<file path="src/rtl/hazard_pkg.sv">
// Shared defaults for the tProc control-pipeline hazard logic.
// Optional stall counter in t_ctrl_hazard_sb is enabled by HAZARD_STALL_CNT_EN.
package hazard_pkg;

    localparam int unsigned AW_DEF = 7;
    localparam int unsigned DW_DEF = 32;

    // Youngest in-flight stage; forwarding priority starts here.
    localparam int unsigned X1_ST  = 0;

endpackage

</file>
<file path="src/rtl/t_hz_fwd_mux.sv">
// Per-port operand select: in-flight stages (youngest first), write-back,
// pending long write, then register file. Flags a stall when data is not ready.
module t_hz_fwd_mux
    import hazard_pkg::*;
#(
    parameter int unsigned N_ST = 2,
    parameter int unsigned AW   = AW_DEF,
    parameter int unsigned DW   = DW_DEF
) (
    input  logic [AW-1:0]      rs_addr,
    input  logic [DW-1:0]      rs_dt,
    input  logic [N_ST-1:0]    st_we,
    input  logic [N_ST*AW-1:0] st_addr,
    input  logic [N_ST-1:0]    st_rdy,
    input  logic [N_ST*DW-1:0] st_dt,
    input  logic               wr_we,
    input  logic [AW-1:0]      wr_addr,
    input  logic [DW-1:0]      wr_dt,
    input  logic               pend,
    output logic [DW-1:0]      sel_dt,
    output logic               stall
);

    logic hit;

    always_comb begin
        hit    = 1'b0;
        sel_dt = rs_dt;
        stall  = 1'b0;
        for (int unsigned s = X1_ST; s < N_ST; s++) begin
            if (!hit && st_we[s] && (st_addr[s*AW +: AW] == rs_addr)) begin
                hit = 1'b1;
                if (st_rdy[s]) begin
                    sel_dt = st_dt[s*DW +: DW];
                end else begin
                    stall = 1'b1;
                end
            end
        end
        if (!hit && wr_we && (wr_addr == rs_addr)) begin
            hit    = 1'b1;
            sel_dt = wr_dt;
        end
        // A matching write-back already carries the long write's data.
        if (!hit && pend) begin
            stall = 1'b1;
        end
    end

endmodule

</file>
<file path="src/rtl/t_ctrl_hazard_sb.sv">
// Forwarding/hazard unit with pending-write scoreboard and timed flag window.
// Define HAZARD_STALL_CNT_EN to add cnt_clr_i/stall_cnt_o saturating bubble counter.
module t_ctrl_hazard_sb
    import hazard_pkg::*;
#(
    parameter int unsigned N_RS     = 2,
    parameter int unsigned N_ST     = 2,
    parameter int unsigned AW       = AW_DEF,
    parameter int unsigned DW       = DW_DEF,
    parameter int unsigned FLAG_LAT = 2
) (
    input  logic               clk_i,
    input  logic               rst_ni,
    input  logic               hold_i,
    input  logic [N_RS*AW-1:0] rs_addr_i,
    input  logic [N_RS*DW-1:0] rs_dt_i,
    input  logic [N_ST-1:0]    st_we_i,
    input  logic [N_ST*AW-1:0] st_addr_i,
    input  logic [N_ST-1:0]    st_rdy_i,
    input  logic [N_ST*DW-1:0] st_dt_i,
    input  logic               wr_we_i,
    input  logic [AW-1:0]      wr_addr_i,
    input  logic [DW-1:0]      wr_dt_i,
    input  logic               lw_issue_i,
    input  logic [AW-1:0]      lw_addr_i,
    input  logic               lw_done_i,
    input  logic [AW-1:0]      lw_done_addr_i,
    input  logic               flag_we_i,
    input  logic               id_flag_used_i,
    output logic [N_RS*DW-1:0] reg_dt_o,
    output logic               bubble_rd_o,
    output logic               bubble_id_o
`ifdef HAZARD_STALL_CNT_EN
    ,
    input  logic               cnt_clr_i,
    output logic [31:0]        stall_cnt_o
`endif
);

    localparam int unsigned NREG = 1 << AW;
    localparam int unsigned FW   = (FLAG_LAT > 0) ? $clog2(FLAG_LAT + 1) : 1;

    logic [NREG-1:0]    pend_q;
    logic [NREG-1:0]    pend_d;
    logic [N_RS*DW-1:0] sel_all;
    logic [N_RS-1:0]    stall;
    logic               waw;
    logic [FW-1:0]      flag_cnt_q;

    // Operand select per read port
    for (genvar k = 0; k < N_RS; k++) begin : g_port
        t_hz_fwd_mux #(
            .N_ST (N_ST),
            .AW   (AW),
            .DW   (DW)
        ) u_mux (
            .rs_addr (rs_addr_i[k*AW +: AW]),
            .rs_dt   (rs_dt_i[k*DW +: DW]),
            .st_we   (st_we_i),
            .st_addr (st_addr_i),
            .st_rdy  (st_rdy_i),
            .st_dt   (st_dt_i),
            .wr_we   (wr_we_i),
            .wr_addr (wr_addr_i),
            .wr_dt   (wr_dt_i),
            .pend    (pend_q[rs_addr_i[k*AW +: AW]]),
            .sel_dt  (sel_all[k*DW +: DW]),
            .stall   (stall[k])
        );
    end

    // Set after clear so issue+done to one address leaves the bit pending.
    always_comb begin
        pend_d = pend_q;
        if (lw_done_i) begin
            pend_d[lw_done_addr_i] = 1'b0;
        end
        if (lw_issue_i) begin
            pend_d[lw_addr_i] = 1'b1;
        end
    end

    always_ff @(posedge clk_i or negedge rst_ni) begin
        if (!rst_ni) begin
            pend_q <= '0;
        end else begin
            pend_q <= pend_d;
        end
    end

    // An in-flight write to a pending register must not overtake the long write.
    always_comb begin
        waw = 1'b0;
        for (int unsigned s = 0; s < N_ST; s++) begin
            if (st_we_i[s] && pend_q[st_addr_i[s*AW +: AW]]) begin
                waw = 1'b1;
            end
        end
    end

    assign bubble_rd_o = (|stall) | waw;

    always_ff @(posedge clk_i or negedge rst_ni) begin
        if (!rst_ni) begin
            reg_dt_o <= '0;
        end else if (!hold_i) begin
            reg_dt_o <= sel_all;
        end
    end

    always_ff @(posedge clk_i or negedge rst_ni) begin
        if (!rst_ni) begin
            flag_cnt_q <= '0;
        end else if (flag_we_i) begin
            flag_cnt_q <= FW'(FLAG_LAT);
        end else if (flag_cnt_q != '0) begin
            flag_cnt_q <= flag_cnt_q - 1'b1;
        end
    end

    assign bubble_id_o = id_flag_used_i & (flag_we_i | (flag_cnt_q != '0));

`ifdef HAZARD_STALL_CNT_EN
    always_ff @(posedge clk_i or negedge rst_ni) begin
        if (!rst_ni) begin
            stall_cnt_o <= '0;
        end else if (cnt_clr_i) begin
            stall_cnt_o <= '0;
        end else if ((bubble_rd_o | bubble_id_o) && (stall_cnt_o != '1)) begin
            stall_cnt_o <= stall_cnt_o + 32'd1;
        end
    end
`endif

endmodule

</file>
<file path="config.mk">
export PLATFORM = asap7
export DESIGN_NAME = t_ctrl_hazard_sb
export DESIGN_NICKNAME = d
export VERILOG_FILES = /design/src/rtl/hazard_pkg.sv /design/src/rtl/t_hz_fwd_mux.sv /design/src/rtl/t_ctrl_hazard_sb.sv
export SDC_FILE = /design/constraint.sdc
export NUM_CORES = 1
export LEC_CHECK = 0
export ABC_AREA = 1
export BUFFER_PORTS_ARGS = -buffer_cell BUFx4_ASAP7_75t_R
export CAP_MARGIN = 20
export CORE_MARGIN = 2.5
export CORE_UTILIZATION = 65
export CORNER = BC
export CTS_CLUSTER_DIAMETER = 15
export DETAILED_ROUTE_END_ITERATION = 16
export GPL_TIMING_DRIVEN = 0
export PLACE_DENSITY_LB_ADDON = 0.12
export SYNTH_ARGS = -nofsm -noshare
export SYNTH_HDL_FRONTEND = slang
export SYNTH_HIERARCHICAL = 1
export SYNTH_MINIMUM_KEEP_SIZE = 0
export SYNTH_SLANG_ARGS = --single-unit
export TNS_END_PERCENT = 30
</file>
<file path="constraint.sdc">
# times in ps, capacitances in fF
create_clock -name clk_i -period 660 [get_ports clk_i]
set_input_delay 132 -clock clk_i [delete_from_list [all_inputs] [get_ports clk_i]]
set_output_delay 132 -clock clk_i [all_outputs]
set_load 3 [all_outputs]
</file>
==> results.yml <==
route:
  first_pass_iters: 6
  postRouteAntennaNets: 0
  drt_iter0_drc: 650
  wirelength_um: 10400
  vias: 28094
  drc_errors: 0
  vias_per_cell: 8.21
  avgRoutedWirePerCell_um: 3.04
place:
  io_buffers: 280
  dp_hpwl_um: 8750
  gp_congestion: 0.719
  dp.cells: 3393
power:
  power_frac_seq: 0.318
  p_leak_uw: 0.201
  p_clk_frac: 0.290
  ir_drop_uv: 2620
  p_per_area_nw_per_um2: 4580
  p_sw_uw: 658
  combPwrFrac: 0.392
  internal_power_uw: 1020
  switching_share: 0.392
worst_setup_path:
  crit_start: "rs_addr_i[0]"
  crit_type: "in -> out"
  arrival_ps: 426
  crit_path_top_delay_cell: "BUFx4"
  worstPathRequired_ps: 528
  max_stage_delay_ps: 21
  crit_path_start_kind: "input port"
  cp_common_cell: "OAI21x1"
  critPathMaxFanout: 10
  end_kind: "output port"
  critPathTopFamily: "compound AO/OA/AOI/OAI gates"
  worstReg2RegStart: "pend_q[98]"
  path_cells: "BUFx4, BUFx4f, INVx2, BUFx6f, BUFx4f, AO21x1, OAI22x1, OAI21x1, AOI21x1, OAI21x1, AOI21x1, OAI21x1, NAND2x1, INVx1, OAI21x1, OA21x2, OR2x2, AOI21x1, NAND2x2, BUFx4"
  cp_num_buf_inv: 7
synthesis:
  synth_ff_type: "DFFASRHQNx1"
  yosys.area.top_type: "DFFASRHQNx1"
  synth_sequential_area_ratio: 0.233
  synth_area_per_cell_um2: 0.114
  synth_common_cells: "442 x INVx1, 350 x OAI21x1, 349 x AO21x1"
  synth.area.top_cells: "DFFASRHQNx1 23%, OAI21x1 13%, NAND3x1 9.9%"
  yosysUniqueCellTypes: 31
  ys_ff_latch: 194
  async_flop_share: 1.00
  synthDominantCellAreaShare: 0.233
  syn_area_um2: 315
  synth_most_common_cell: "INVx1"
  yosysWarnings: 34
  synth_cells: 2757
layout:
  syn2layout_area_growth_pct: 16.2
  fin_cells: 3424
  nFillCells: 2404
  final_nets: 3473
  final_layout_size_suffix_gt1_frac: 0.259
  antenna_cells: 0
  post-route-util: 0.773
clocking:
  cts_resized: 0
  clockBufferDepth: 2
  htreeDepth: 4
  clk_latency_ps: 63
  cts.sinks: 194
  postCtsHoldBufs: 0
  numCtsBuffers: 17
  path_clk_slew_ps: 13
  ctsRootBufferMaster: "BUFx8"
  cts_tree: "built"
  post-cts-setup-buffers: 0
timing:
  setup_violations: 0
  timing.fmax_mhz: 1790
  final_hold_viol_count: 0
  finalCritPeriodShare: 0.845
  max_slew_margin: 0.446
  rsz0062_at_grt: "no"
  finalClockSkew_ps: 0.427
  tightest_slew_ps: 177
  tns_ps: 0
  min_period_ps: 558
  final.hold.worst_slack_ps: 40.9
  slew_violations: 0
run_status:
  status: "finished clean"
die:
  dieArea_um2: 730
  dieWidth_um: 27.0
  coreArea_um2: 474
  io_pins: 287
  num_rows: 80
  die_h_um: 27.0
  start_util: 0.665
grt:
  grt_pass1_vias: 25137
  grt_pass1_wl_um: 15100
  grt_overflow: 0
  grt_max_degree: 68
  grt_use_total: 0.166
worst_hold_path:
  hp-start: "flag_cnt_q[1]"
  worstHoldPathType: "reg -> reg"
flow_run:
  cap_violations: 0
power groups by stage:
stage	registers (µW)	clock network (µW)	logic, µW
final	533	486	658
after detailed placement	536	0	647
after CTS	528	486	649
after global routing	533	502	676
after floorplan	513	0	491
after global placement	538	0	635
cell families after synthesis:
kind of cell / Yosys count / share of synthesized area
flops: 194 / 0.233
buf+inv: 654 / 0.116
other cells: 1 / 0.000139
compound gates: 1141 / 0.386
simple gates: 743 / 0.253
xor+xnor: 24 / 0.0122
state kept, by name, summed over array words and instances, names as in the netlist:
| name | flops |
|---|---|
| flag_cnt_q | 2 |
| pend_q | 128 |
| reg_dt_o | 64 |
per-layer routing:
metal | vias up | wire (µm) | track usage | share of wire
M7 | - | 8 | 0.00107 | 0.00077
M6 | 7 | 23 | 0 | 0.0022
M5 | 23 | 629 | 0.0604 | 0.061
M4 | 550 | 1650 | 0.0673 | 0.16
M3 | 3017 | 5170 | 0.358 | 0.50
M2 | 14623 | 2900 | 0.323 | 0.28
M1 | 9874 | - | - | -
through the flow:
step	power (µW)	worst slack [ps]	area (µm²)
final	1680	102	366
after global routing	1710	99.9	366
after CTS	1660	111	366
after detailed placement	1180	111	358
after global placement	1170	119	357
after floorplan	1000	190	323
final cells by class:
| class | count | area (µm²) | share of cell area |
|---|---|---|---|
| well taps | 160 | 4.67 | 0.0127 |
| inverters | 452 | 20.0 | 0.0545 |
| repair buffers | 283 | 29.5 | 0.0807 |
| tie cells | 194 | 8.49 | 0.0232 |
| clock inverters | 11 | 2.57 | 0.00701 |
| flip-flops and latches | 194 | 73.5 | 0.201 |
| plain buffers | 202 | 16.5 | 0.0450 |
| multi-input cells | 1908 | 205 | 0.560 |
| clock buffers | 20 | 5.89 | 0.0161 |
cells in the final DEF (no fill, tap or decap), types with 2 or more instances in the layout:
cell type,synthesis,final
BUFx2,162,162
BUFx3,18,18
AND4x1,2,2
OA21x2,216,216
BUFx8,0,3
OR4x1,14,14
NAND3x1,194,194
BUFx16f,0,19
AO21x1,349,349
AND2x2,67,67
INVx1,442,442
BUFx4,0,280
AO221x1,12,12
OAI21x1,350,350
OAI22x1,25,25
BUFx12f,2,2
INVx2,8,8
XOR2x2,24,24
TIEHIx1,1,194
BUFx4f,12,12
AOI211x1,8,8
AND3x1,23,23
NOR2x2,4,4
OR2x2,7,7
AOI22x1,4,4
AOI21x1,176,176
BUFx6f,8,8
INVx5,0,4
INVx4,1,2
CKINVDCx6p67,0,5
DFFASRHQNx1,194,194
NOR2x1,157,157
NAND2x1,274,274
worst paths after layout:
| kind | to | cells past startpoint | slack, ps |
|---|---|---|---|
| hold reg to reg | flag_cnt_q[0] | 1 | 41 |
| hold / removal | flag_cnt_q[0] | 1 | 41 |
| setup / recovery | bubble_rd_o | 20 | 102 |
| setup reg to reg | pend_q[98] | 3 | 540 |
| max in group asynchronous | pend_q[63] | 3 | 444 |
| min in group asynchronous | reg_dt_o[37] | 1 | 71 |
No activity file was read; power rests on OpenSTA's default activity.
